**src/rtl/mul_pkg.sv**
```systemverilog
// rtl/mul_pkg.sv - shared types, width helpers and Booth decode for booth_seq_mul
package mul_pkg;

  // Width helpers. A package cannot take parameters, so the derived
  // widths are computed from the operand width W by these functions.
  function automatic int n_pp_f(input int w);
    return (w + 2) / 2;
  endfunction

  function automatic int acc_w_f(input int w);
    return 2 * w + 2;
  endfunction

  localparam int W_DEF     = 24;
  localparam int N_PP_DEF  = n_pp_f(W_DEF);
  localparam int ACC_W_DEF = acc_w_f(W_DEF);

  typedef enum logic [1:0] {
    IDLE    = 2'd0,
    ACCUM   = 2'd1,
    RESOLVE = 2'd2,
    DONE    = 2'd3
  } mul_state_t;

  // Booth digit: one-hot magnitude {two, one, zero} plus a sign bit.
  localparam logic [2:0] MAG_ZERO = 3'b001;
  localparam logic [2:0] MAG_ONE  = 3'b010;
  localparam logic [2:0] MAG_TWO  = 3'b100;

  typedef struct packed {
    logic       neg;
    logic [2:0] mag;
  } booth_digit_t;

  // Radix-4 recoding of the window {b[2i+1], b[2i], b[2i-1]}.
  // 3'b111 is -0; it is reported as plain zero so no negation happens.
  function automatic booth_digit_t booth_decode(input logic [2:0] win);
    booth_digit_t d;
    d.neg = 1'b0;
    d.mag = MAG_ZERO;
    case (win)
      3'b001, 3'b010: begin d.neg = 1'b0; d.mag = MAG_ONE; end
      3'b011:         begin d.neg = 1'b0; d.mag = MAG_TWO; end
      3'b100:         begin d.neg = 1'b1; d.mag = MAG_TWO; end
      3'b101, 3'b110: begin d.neg = 1'b1; d.mag = MAG_ONE; end
      default:        begin d.neg = 1'b0; d.mag = MAG_ZERO; end
    endcase
    return d;
  endfunction

endpackage

```
**src/rtl/booth_pp_gen.sv**
```systemverilog
// rtl/booth_pp_gen.sv - radix-4 Booth partial product for one digit position
module booth_pp_gen
  import mul_pkg::*;
#(
  parameter int W     = 24,
  parameter int ACC_W = 2 * W + 2,
  parameter int IDX_W = 4
) (
  input  logic [W-1:0]     a,
  input  logic [2:0]       window,
  input  logic [IDX_W-1:0] idx,
  output logic [ACC_W-1:0] pp
);

  booth_digit_t     w_digit;
  logic [ACC_W-1:0] w_mag;
  logic [ACC_W-1:0] w_shifted;

  // Select |digit|*a, align to weight 4^idx, then negate modulo 2^ACC_W.
  always_comb begin
    w_digit = booth_decode(window);
    w_mag   = '0;
    if (w_digit.mag == MAG_ONE) begin
      w_mag = ACC_W'(a);
    end else if (w_digit.mag == MAG_TWO) begin
      w_mag = ACC_W'({a, 1'b0});
    end
    w_shifted = w_mag << {idx, 1'b0};
    pp        = w_digit.neg ? (~w_shifted + ACC_W'(1)) : w_shifted;
  end

endmodule

```
**src/rtl/csa.sv**
```systemverilog
// rtl/csa.sv - bitwise 3-2 carry-save adder
module csa #(
  parameter int Num = 8
) (
  input  logic [Num-1:0] pp0,
  input  logic [Num-1:0] pp1,
  input  logic [Num-1:0] pp2,
  output logic [Num-1:0] sum,
  output logic [Num-1:0] carry
);

  // Per-bit full adder; carry is unshifted, the caller aligns it.
  always_comb begin
    sum   = pp0 ^ pp1 ^ pp2;
    carry = (pp0 & pp1) | (pp0 & pp2) | (pp1 & pp2);
  end

endmodule

```
**src/rtl/booth_seq_mul.sv**
```systemverilog
// rtl/booth_seq_mul.sv - iterative radix-4 Booth multiplier with carry-save accumulation
module booth_seq_mul
  import mul_pkg::*;
#(
  parameter int W = 24
) (
  input  logic           clk,
  input  logic           rst_n,
  input  logic           in_valid,
  output logic           in_ready,
  input  logic [W-1:0]   a,
  input  logic [W-1:0]   b,
  output logic           out_valid,
  input  logic           out_ready,
  output logic [2*W-1:0] product
);

  localparam int N_PP  = n_pp_f(W);
  localparam int ACC_W = acc_w_f(W);
  localparam int IDX_W = $clog2(N_PP + 1);

  mul_state_t       r_state;
  mul_state_t       w_next_state;

  logic [W-1:0]     r_a;
  logic [W+2:0]     r_b_ext;     // {2'b00, b, 1'b0}: b[-1]=0 and two zero guard bits
  logic [ACC_W-1:0] r_sum;
  logic [ACC_W-1:0] r_carry;
  logic [IDX_W-1:0] r_idx;
  logic [2*W-1:0]   r_product;

  logic [W+2:0]     w_b_shift;
  logic [2:0]       w_window;
  logic [ACC_W-1:0] w_pp;
  logic [ACC_W-1:0] w_csa_sum;
  logic [ACC_W-1:0] w_csa_carry;
  logic [ACC_W-1:0] w_resolved;
  logic             w_last;
  logic             w_in_ready;
  logic             w_out_valid;

  // Booth window for the current digit and end-of-accumulation flag.
  always_comb begin
    w_b_shift  = r_b_ext >> {r_idx, 1'b0};
    w_window   = w_b_shift[2:0];
    w_last     = (r_idx == IDX_W'(N_PP - 1));
    w_resolved = r_sum + r_carry;
  end

  booth_pp_gen #(
    .W     (W),
    .ACC_W (ACC_W),
    .IDX_W (IDX_W)
  ) u_pp_gen (
    .a      (r_a),
    .window (w_window),
    .idx    (r_idx),
    .pp     (w_pp)
  );

  csa #(
    .Num (ACC_W)
  ) u_csa (
    .pp0   (r_sum),
    .pp1   (r_carry),
    .pp2   (w_pp),
    .sum   (w_csa_sum),
    .carry (w_csa_carry)
  );

  // State register.
  always_ff @(posedge clk or negedge rst_n) begin
    if (!rst_n) begin
      r_state <= IDLE;
    end else begin
      r_state <= w_next_state;
    end
  end

  // Next-state logic.
  always_comb begin
    w_next_state = r_state;
    case (r_state)
      IDLE:    if (in_valid)  w_next_state = ACCUM;
      ACCUM:   if (w_last)    w_next_state = RESOLVE;
      RESOLVE:                w_next_state = DONE;
      DONE:    if (out_ready) w_next_state = IDLE;
      default:                w_next_state = IDLE;
    endcase
  end

  // Handshake outputs are pure state decodes, so no input reaches them combinationally.
  always_comb begin
    w_in_ready  = 1'b0;
    w_out_valid = 1'b0;
    case (r_state)
      IDLE:    w_in_ready  = 1'b1;
      DONE:    w_out_valid = 1'b1;
      default: begin
        w_in_ready  = 1'b0;
        w_out_valid = 1'b0;
      end
    endcase
  end

  // Datapath: operand capture, carry-save accumulation and the final resolve.
  always_ff @(posedge clk or negedge rst_n) begin
    if (!rst_n) begin
      r_a       <= '0;
      r_b_ext   <= '0;
      r_sum     <= '0;
      r_carry   <= '0;
      r_idx     <= '0;
      r_product <= '0;
    end else begin
      case (r_state)
        IDLE: begin
          if (in_valid) begin
            r_a     <= a;
            r_b_ext <= {2'b00, b, 1'b0};
            r_sum   <= '0;
            r_carry <= '0;
            r_idx   <= '0;
          end
        end
        ACCUM: begin
          r_sum   <= w_csa_sum;
          r_carry <= {w_csa_carry[ACC_W-2:0], 1'b0};
          r_idx   <= r_idx + IDX_W'(1);
        end
        RESOLVE: begin
          // a*b < 2^(2W), so dropping the top two accumulator bits is exact.
          r_product <= w_resolved[2*W-1:0];
        end
        default: begin
        end
      endcase
    end
  end

  assign in_ready  = w_in_ready;
  assign out_valid = w_out_valid;
  assign product   = r_product;

endmodule

```
**config.mk**
```make
export PLATFORM = ihp-sg13g2
export DESIGN_NAME = booth_seq_mul
export DESIGN_NICKNAME = d
export VERILOG_FILES = /design/src/rtl/mul_pkg.sv /design/src/rtl/booth_pp_gen.sv /design/src/rtl/csa.sv /design/src/rtl/booth_seq_mul.sv
export SDC_FILE = /design/constraint.sdc
export NUM_CORES = 1
export LEC_CHECK = 0
export BUFFER_PORTS_ARGS = -buffer_cell sg13g2_buf_2
export CORE_UTILIZATION = 57
export DETAILED_ROUTE_END_ITERATION = 12
export HOLD_SLACK_MARGIN = 0.08
export PLACE_DENSITY_LB_ADDON = 0.3
export SLEW_MARGIN = 40
export SYNTH_ARGS = -nofsm -noshare
export SYNTH_HDL_FRONTEND = slang
export SYNTH_SLANG_ARGS = --single-unit
```
**constraint.sdc**
```tcl
create_clock -name clk -period 5.9 [get_ports clk]
set_input_delay 0.295 -clock clk [delete_from_list [all_inputs] [get_ports clk]]
set_output_delay 0.295 -clock clk [all_outputs]
set_load 0.01 [all_outputs]
```
==> results of run 1 <==
[stage by stage]
step	cell area (um2)	utilization (%)	hold WS (ns)
global placement	29700	57.0	0.270
floorplan	30200	-	0.282
detailed placement	29700	57.0	0.274
finish	31800	61.0	0.114
global route	31800	61.0	0.0811
CTS	31400	60.4	0.0801
[worst max-delay path, stage by stage (launching register included)]
cell and delay, ns:
dfrbpq_1 0.33, buf_1 0.23, buf_1 0.22, inv_4 0.07, o21ai_1 0.10, o21ai_1 0.07
a22oi_1 0.23, xor2_1 0.26, buf_1 0.18, buf_1 0.15, buf_1 0.15, buf_1 0.16
a22oi_1 0.21, mux4_1 0.29, nor2b_2 0.14, a21oi_2 0.11, nor3_2 0.21, and4_1 0.27
nand3_1 0.15, buf_1 0.20, a221oi_1 0.28, xnor2_1 0.16, a21oi_1 0.10, o21ai_1 0.11
[logic make-up after synthesis]
logic type / Yosys count / share of synthesized area [%]
AOI/OAI and AO/OA: 552 / 19.1
and+or+nand+nor: 755 / 22.2
xor gates and xnor gates: 158 / 7.60
muxes: 105 / 7.97
buffers and inverters: 389 / 11.2
DFF: 197 / 32.0
[registers in the layout (all words and copies together) (netlist names)]
name / cells
r_sum: 48
r_carry: 47
product: 48
r_state: 2
r_a: 24
r_idx: 4
r_b_ext: 24
[worst paths after layout]
check | slack, ns | end | from | cells past startpoint
worst max-delay path | 1.36 | r_sum[36] | r_idx[0] | 23
worst min-delay path | 0.11 | r_a[18] | a[18] | 2
worst max register to register | 1.36 | r_sum[36] | r_idx[0] | 23
worst min register to register | 0.28 | product[11] | product[11] | 2
max in group asynchronous | 4.17 | product[23] | rst_n | 7
min in group asynchronous | 0.18 | r_b_ext[11] | rst_n | 1
[cell usage in the layout (no fill, tap or decap), types with 2 or more instances in the layout]
cell type	netlist	layout
a21o_1	64	64
nand2_1	218	218
buf_1	232	206
nor3_1	51	51
or2_1	28	28
nand2b_1	28	28
xor2_1	44	44
a221oi_1	71	71
nand4_1	45	45
and3_1	15	15
dlygate4sd3_1	0	35
xnor2_1	114	114
mux4_1	25	25
a22oi_1	63	63
nand2_2	4	4
a21oi_2	6	6
and2_1	45	45
nand3_1	72	72
a21oi_1	116	116
dfrbpq_1	197	197
buf_16	8	16
mux2_1	79	79
nor2b_1	18	18
and4_1	6	6
nand3b_1	19	19
nor2b_2	3	3
nor4_1	21	21
inv_1	78	83
nor2_1	142	142
nor4_2	2	2
buf_8	13	33
or3_1	22	22
nor3_2	4	4
buf_2	44	101
or4_1	7	7
o21ai_1	232	232
[layer usage]
layer,share of wire [%],up-vias
Metal3,45,658
Metal1,-,7804
Metal4,6.6,12
Metal2,48,7214
Metal5,0.27,-
[cell type report]
cell class | instances | share of cell area (%)
Clock buffer | 49 | 4.74
Clock inverter | 5 | 0.0857
Timing Repair Buffer | 342 | 9.39
Inverter | 79 | 1.37
Sequential cell | 197 | 30.4
Multi-Input combinational cell | 1570 | 54.0
==> run metrics, run 1 <==
Total GRT Usage=11.6%; Initial Util=58.0%; n_taps=0; largest net degree at the start of global routing=17; hold crit path type=in -> reg; critical path capture point type=register; WL Metal2=30.4 mm; Yosys top cell by area=dfrbpq_1; Avg Cell Area, Syn=14.0 um2; Worst EP required=6.14 ns; multi-input logic area=17200 um2; share of layout cells above drive strength 1=7.85%; Clock Skew=0.00744 ns; FP Rows=60; clk sinks=197; CORE AREA=52000 um2; CTS Buf Count=49; Metal3 routed WL=28.7 mm; FMAX=220 MHz; post-cts resize count=0; #FFs+latches synth=197; CTS Buffer Depth=3; hold-fix buffers at CTS=16; Overflow after GRT=0; Post-Place Worst Slack=1.44 ns; worst skew pair latency=0.38 ns; critical path fanouts, max=8; Die Y=265 um; Max-Cap Viols=0; Metal4 wire length=4.19 mm; number of global-route vias before repair=15.2k; Synth cell types=43; largest cells by area after synthesis=dfrbpq_1, o21ai_1, buf_1; Metal4 GRT Util=0.846%; Final min period=4.54 ns; TNS Setup=0 ns; Placed Cells=2153; global-route wire length before repair=98.4 mm; number of synthesis warnings=1; Final Instance Count excl. Fillers=2242; Pre-antenna DRT Iters=5; HPWL reported at the end of detailed placement=48.7 mm; worst setup margin=1.36 ns; Horiz. Die Dim=265 um; gr busiest metal=Metal2; Synth Flop Type=dfrbpq_1; I/O pins=102; Setup crit start kind=register; Post-Syn Instances=2156; routability cong.=0.569; initial antenna violation count=0; max-fanout violation count=1; CTS clk-pin slew, worst paths=0.03 ns; post-synth top area share=32.0%; worst-margin pin slew=0.706 ns; Max Slew Vio Count=0; Area growth syn-to-layout=5.21%; GRT Metal2 Usage=27.1%; post-route ant nets=0; sequential area share after synthesis=32.0%; Post-Route WL=63.5 mm; final net count=2291; area of the mapped netlist=30200 um2; Final Cycle Share=76.9%; Residual DRC=0; Slew headroom=71.9%; Root Buffer=buf_8; Final Hold Viols=0; RSZ-0062 raised after global routing=false; DRT iter0 DRCs=1189; top cell types by occurrence after synthesis=buf_1, o21ai_1, nand2_1, dfrbpq_1, nor2_1; CTS tree=built; status=complete, but fails checks; WL per Instance=28.3 um; Final Setup Violations=0; drt via density=7.00; critical path class=reg -> reg; WP data arrival=4.78 ns; failing checks=max-fanout violations; register area=9650 um2; post-CTS setup buffer count=0; Max H-tree Level=5; routed vias=15.7k; Metal3 GRT Util=19.0%; n_diodes=0; I/O Buffers=101; # fillers=2738; Syn Nets=2208; die area=70300 um2
Power of run 1 is left out: the tool's default activity adds up to more than one toggle a clock period on the data nets, which glitch-free logic cannot reach.
==> inputs of run 2 (changes only) <==
--- a/config.mk
+++ b/config.mk
@@ -5,6 +5,7 @@
 export SDC_FILE = /design/constraint.sdc
 export NUM_CORES = 1
 export LEC_CHECK = 0
+export ABC_AREA = 1
 export BUFFER_PORTS_ARGS = -buffer_cell sg13g2_buf_2
 export CORE_UTILIZATION = 57
 export DETAILED_ROUTE_END_ITERATION = 12
==> constraint.sdc (replaced) <==
create_clock -name clk -period 4.6 [get_ports clk]
set_input_delay 0.23 -clock clk [delete_from_list [all_inputs] [get_ports clk]]
set_output_delay 0.23 -clock clk [all_outputs]
set_load 0.01 [all_outputs]
==> run metrics, run 2 <==
Final Setup Violations=0; most numerous cell in the Yosys netlist=nand2_1; area of the mapped netlist=25300 um2; post-cts resize count=0; critical path fanouts, max=8; Worst EP required=4.86 ns; number of global-route vias before repair=13.4k; global-route wire length before repair=83.3 mm; Root Buffer=buf_8; n_taps=0; TNS Setup=0 ns; RSZ-0062 raised after global routing=false; HPWL reported at the end of detailed placement=39.7 mm; DRT iter0 DRCs=724; CP max-delay cell=nand4_1; worst-margin pin slew=0.377 ns; CTS clk-pin slew, worst paths=0.03 ns; # fillers=2240; R2R depth=33; crit path buf inv count=7; Final Hold Viols=0; top cell types by occurrence after synthesis=nand2_1, nor2_1, inv_1, dfrbpq_1, a21oi_1; Max H-tree Level=5; R2R Path Start=r_idx[1]; CTS tree=built; routability cong.=0.517; CTS Buf Count=49; initial antenna violation count=0; post-CTS setup buffer count=0; Metal4 GRT Util=0.352%; drt via density=6.12; Post-Syn Instances=1951; I/O Buffers=101; WL per Instance=23.4 um; Yosys top cell by area=dfrbpq_1; die area=60300 um2; clk sinks=197; Max-Cap Viols=0; FMAX=246 MHz; FP Rows=55; Max Slew Vio Count=0; Initial Util=57.8%; Total GRT Usage=11.3%; Area growth syn-to-layout=12.3%; CTS Buffer Depth=3; gr busiest metal=Metal2; CORE AREA=43700 um2; worst reg2reg setup slack=0.54 ns; Final Cycle Share=88.3%; WP data arrival=4.32 ns; post-synth top area share=38.2%; failing checks=max-fanout violations; hold crit path type=in -> async; worst skew pair latency=0.38 ns; post-route ant nets=0; status=complete, but fails checks; routed vias=13.5k; Synth cell types=33; commonest non-fill, non-tap cell in the layout=nand2_1; Synth Flop Type=dfrbpq_1; reg2reg end=r_sum[43]; most frequent cells in the layout=nand2_1, nor2_1, inv_1; CP peak stage delay=0.30 ns; Die Y=246 um; hold slack=0.122 ns; Residual DRC=0; worst setup margin=0.537 ns; Setup crit start kind=register; I/O pins=102; Final min period=4.06 ns; Post-Route WL=51.4 mm; hold-fix buffers at CTS=50; share of layout cells above drive strength 1=9.59%; number of synthesis warnings=1; n_diodes=0; Horiz. Die Dim=246 um; Overflow after GRT=0; crit-path most repeated cell=nand2_2; GRT Metal2 Usage=26.8%; #FFs+latches synth=197; largest cells by area after synthesis=dfrbpq_1, nand2_1, nor2_1; Clock Skew=0.00883 ns; Slew headroom=85.0%; sequential area share after synthesis=38.2%; max-fanout violation count=1; Avg Cell Area, Syn=13.0 um2; Metal3 GRT Util=18.7%; Syn Nets=2003; largest net degree at the start of global routing=17; final net count=2249; Post-Place Worst Slack=0.679 ns; Pre-antenna DRT Iters=5; critical path class=reg -> reg; top cell family by delay on the critical path=simple AND/OR/NAND/NOR gates; critical path capture point type=register
-- run 2: worst max-delay path by stage --
stage,from,to,slack (ns),depth (start not counted)
2_1_floorplan,r_idx[1],r_sum[43],1.77,34
3_3_place_gp,r_idx[1],r_sum[44],0.81,32
3_5_place_dp,r_idx[1],r_sum[43],0.68,34
4_1_cts,r_idx[1],r_sum[41],0.63,33
5_1_grt,r_idx[1],r_sum[43],0.18,33
6_report,r_idx[1],r_sum[43],0.54,33
-- run 2: metal layers --
metal / vias up / share of wire (%) / wire length (um)
Metal5: - / 0.0097 / 5
Metal4: 4 / 4.1 / 2120
Metal3: 382 / 47 / 23900
Metal2: 6156 / 49 / 25300
Metal1: 6926 / - / -
-- run 2: layout make-up --
class | count | area [um2] | share of cell area [%]
multi-input combinational | 1427 | 13200 | 46.3
clock buffer | 49 | 1500 | 5.30
timing repair buffer | 285 | 2710 | 9.53
sequential | 197 | 9650 | 34.0
inverter | 237 | 1340 | 4.73
clock inverter | 5 | 27.2 | 0.0959
-- run 2: cell families after synthesis --
group	count (synthesis)	synth area share (%)
DFF	197	38.2
muxes	43	3.09
xor gates and xnor gates	103	5.92
buffers and inverters	327	9.74
and+or+nand+nor	922	29.6
AOI/OAI and AO/OA	359	13.4
-- run 2: stage by stage --
step / utilization, % / cells / area (um2)
2_1_floorplan: - / 1951 / 25300
3_3_place_gp: 59.6 / 2096 / 26000
3_5_place_dp: 59.6 / 2096 / 26000
4_1_cts: 64.9 / 2200 / 28400
5_1_grt: 64.9 / 2200 / 28400
6_report: 64.9 / 2200 / 28400
Power of run 2 is left out for the same reason.
==> inputs of run 3 (changes only) <==
--- a/config.mk
+++ b/config.mk
@@ -7,6 +7,7 @@
 export LEC_CHECK = 0
 export ABC_AREA = 1
 export BUFFER_PORTS_ARGS = -buffer_cell sg13g2_buf_2
+export CAP_MARGIN = 10
 export CORE_UTILIZATION = 57
 export DETAILED_ROUTE_END_ITERATION = 12
 export HOLD_SLACK_MARGIN = 0.08
@@ -14,4 +15,5 @@
 export SLEW_MARGIN = 40
 export SYNTH_ARGS = -nofsm -noshare
 export SYNTH_HDL_FRONTEND = slang
+export SYNTH_HIERARCHICAL = 1
 export SYNTH_SLANG_ARGS = --single-unit
==> run metrics, run 3 <==
status=complete, but fails checks; failing checks=max-fanout violations; Post-Syn Instances=2352; reg2reg end=r_sum[43]; die area=66800 um2; critical path fanouts, max=8; worst reg2reg setup slack=0.43 ns; Root Buffer=buf_8; post-route ant nets=0; global-route wire length before repair=90.5 mm; drt via density=5.86; Metal3 routed WL=23.8 mm; hold crit path type=in -> reg; HPWL reported at the end of detailed placement=44.0 mm; Worst EP required=4.85 ns; critical path capture point type=register; number of synthesis warnings=5; Residual DRC=0; n_diodes=0; area of the mapped netlist=28500 um2; n_taps=0; initial antenna violation count=0; WP data arrival=4.42 ns; routability cong.=0.542; I/O pins=102; final net count=2665; Final Setup Violations=0; Slew headroom=83.1%; Max Slew Vio Count=0; TNS Setup=0 ns; RSZ-0062 raised after global routing=false; WL Metal2=29.4 mm; largest net degree at the start of global routing=17; R2R depth=40; WL per Instance=21.4 um; number of global-route vias before repair=14.8k; CTS Buf Count=49; routed vias=15.3k; Final Cycle Share=90.7%; Max-Cap Viols=0; CTS clk-pin slew, worst paths=0.03 ns; Avg Cell Area, Syn=12.1 um2; Overflow after GRT=0; Initial Util=58.2%; FP Rows=58; Total GRT Usage=11.0%; CP max-delay cell=nand4_1; CTS Buffer Depth=3; most frequent cells in the layout=nand2_1, nand2_2, inv_1; Metal4 wire length=2.78 mm; Setup crit start kind=register; Hold EP=r_state[0]; CP peak stage delay=0.21 ns; FMAX=240 MHz; Area growth syn-to-layout=12.9%; Final Hold Viols=0; Final min period=4.17 ns; Max H-tree Level=5; hold wc startpoint=in_valid; CTS tree=built; worst skew pair latency=0.38 ns; Pre-antenna DRT Iters=5; crit-path most repeated cell=nand2_2; share of layout cells above drive strength 1=23.2%; WHS Path Cells=4; Die Y=258 um; DRT iter0 DRCs=988; R2R Path Start=r_idx[0]; worst-margin pin slew=0.425 ns; clk sinks=197; CORE AREA=48900 um2; I/O Buffers=101; Clock Skew=0.0100 ns; Horiz. Die Dim=258 um; Post-Route WL=55.9 mm; commonest non-fill, non-tap cell in the layout=nand2_1; critical path class=reg -> reg; max-fanout violation count=1; Critical path origin=r_idx[0]
[run 3: how the worst max path moves through the flow]
stage                     cells past startpoint   endpoint
final                                        40  r_sum[43]
after global routing                         40  r_sum[45]
after CTS                                    39  r_sum[43]
after detailed placement                     39  r_sum[43]
after global placement                       39  r_sum[43]
after floorplan                              34  r_sum[43]
[run 3: final cells by class]
| cell class | count | area (um2) |
|---|---|---|
| Fill cell | 2496 | 16800 |
| Multi-Input combinational cell | 1648 | 15600 |
| Sequential cell | 197 | 9650 |
| Timing Repair Buffer | 287 | 2730 |
| Inverter | 427 | 2590 |
| Clock buffer | 49 | 1500 |
| Clock inverter | 5 | 27.2 |
| Tie cell | 3 | 21.8 |
[run 3: worst max-delay path: cells and delay by family (launching register included)]
kind	cells	cell delay, ns
xor gates and xnor gates	1	0.15
buffers and inverters	7	0.93
AOI/OAI and AO/OA	8	0.77
and+or+nand+nor	24	2.00
DFF	1	0.20
[run 3: timing repair]
| item | CTS | global route |
|---|---|---|
| resized for setup | 0 | 4 |
| setup endpoints to repair | 0 | 38 |
| setup buffers | 0 | 2 |
| hold endpoints to repair | 49 | 0 |
| hold buffers | 49 | 0 |
[run 3: metal layers]
| metal | vias up | track usage [%] | share of wire, % |
|---|---|---|---|
| Metal2 | 6789 | 28.1 | 53 |
| Metal4 | 0 | 0.0970 | 5.0 |
| Metal3 | 518 | 16.9 | 43 |
| Metal5 | - | 0 | 0 |
| Metal1 | 8012 | - | - |
[run 3: metrics by stage]
stage	cells	setup slack, ns	hold WS, ns	util, %	instance area (um2)
6_report	2616	0.427	0.162	65.7	32100
5_1_grt	2616	0.0114	0.128	65.7	32100
4_1_cts	2614	0.378	0.123	65.6	32100
3_5_place_dp	2511	0.407	0.285	60.8	29800
3_3_place_gp	2511	0.628	0.283	60.8	29800
2_1_floorplan	2354	1.37	0.282	-	28500
Power of run 3 is left out for the same reason.
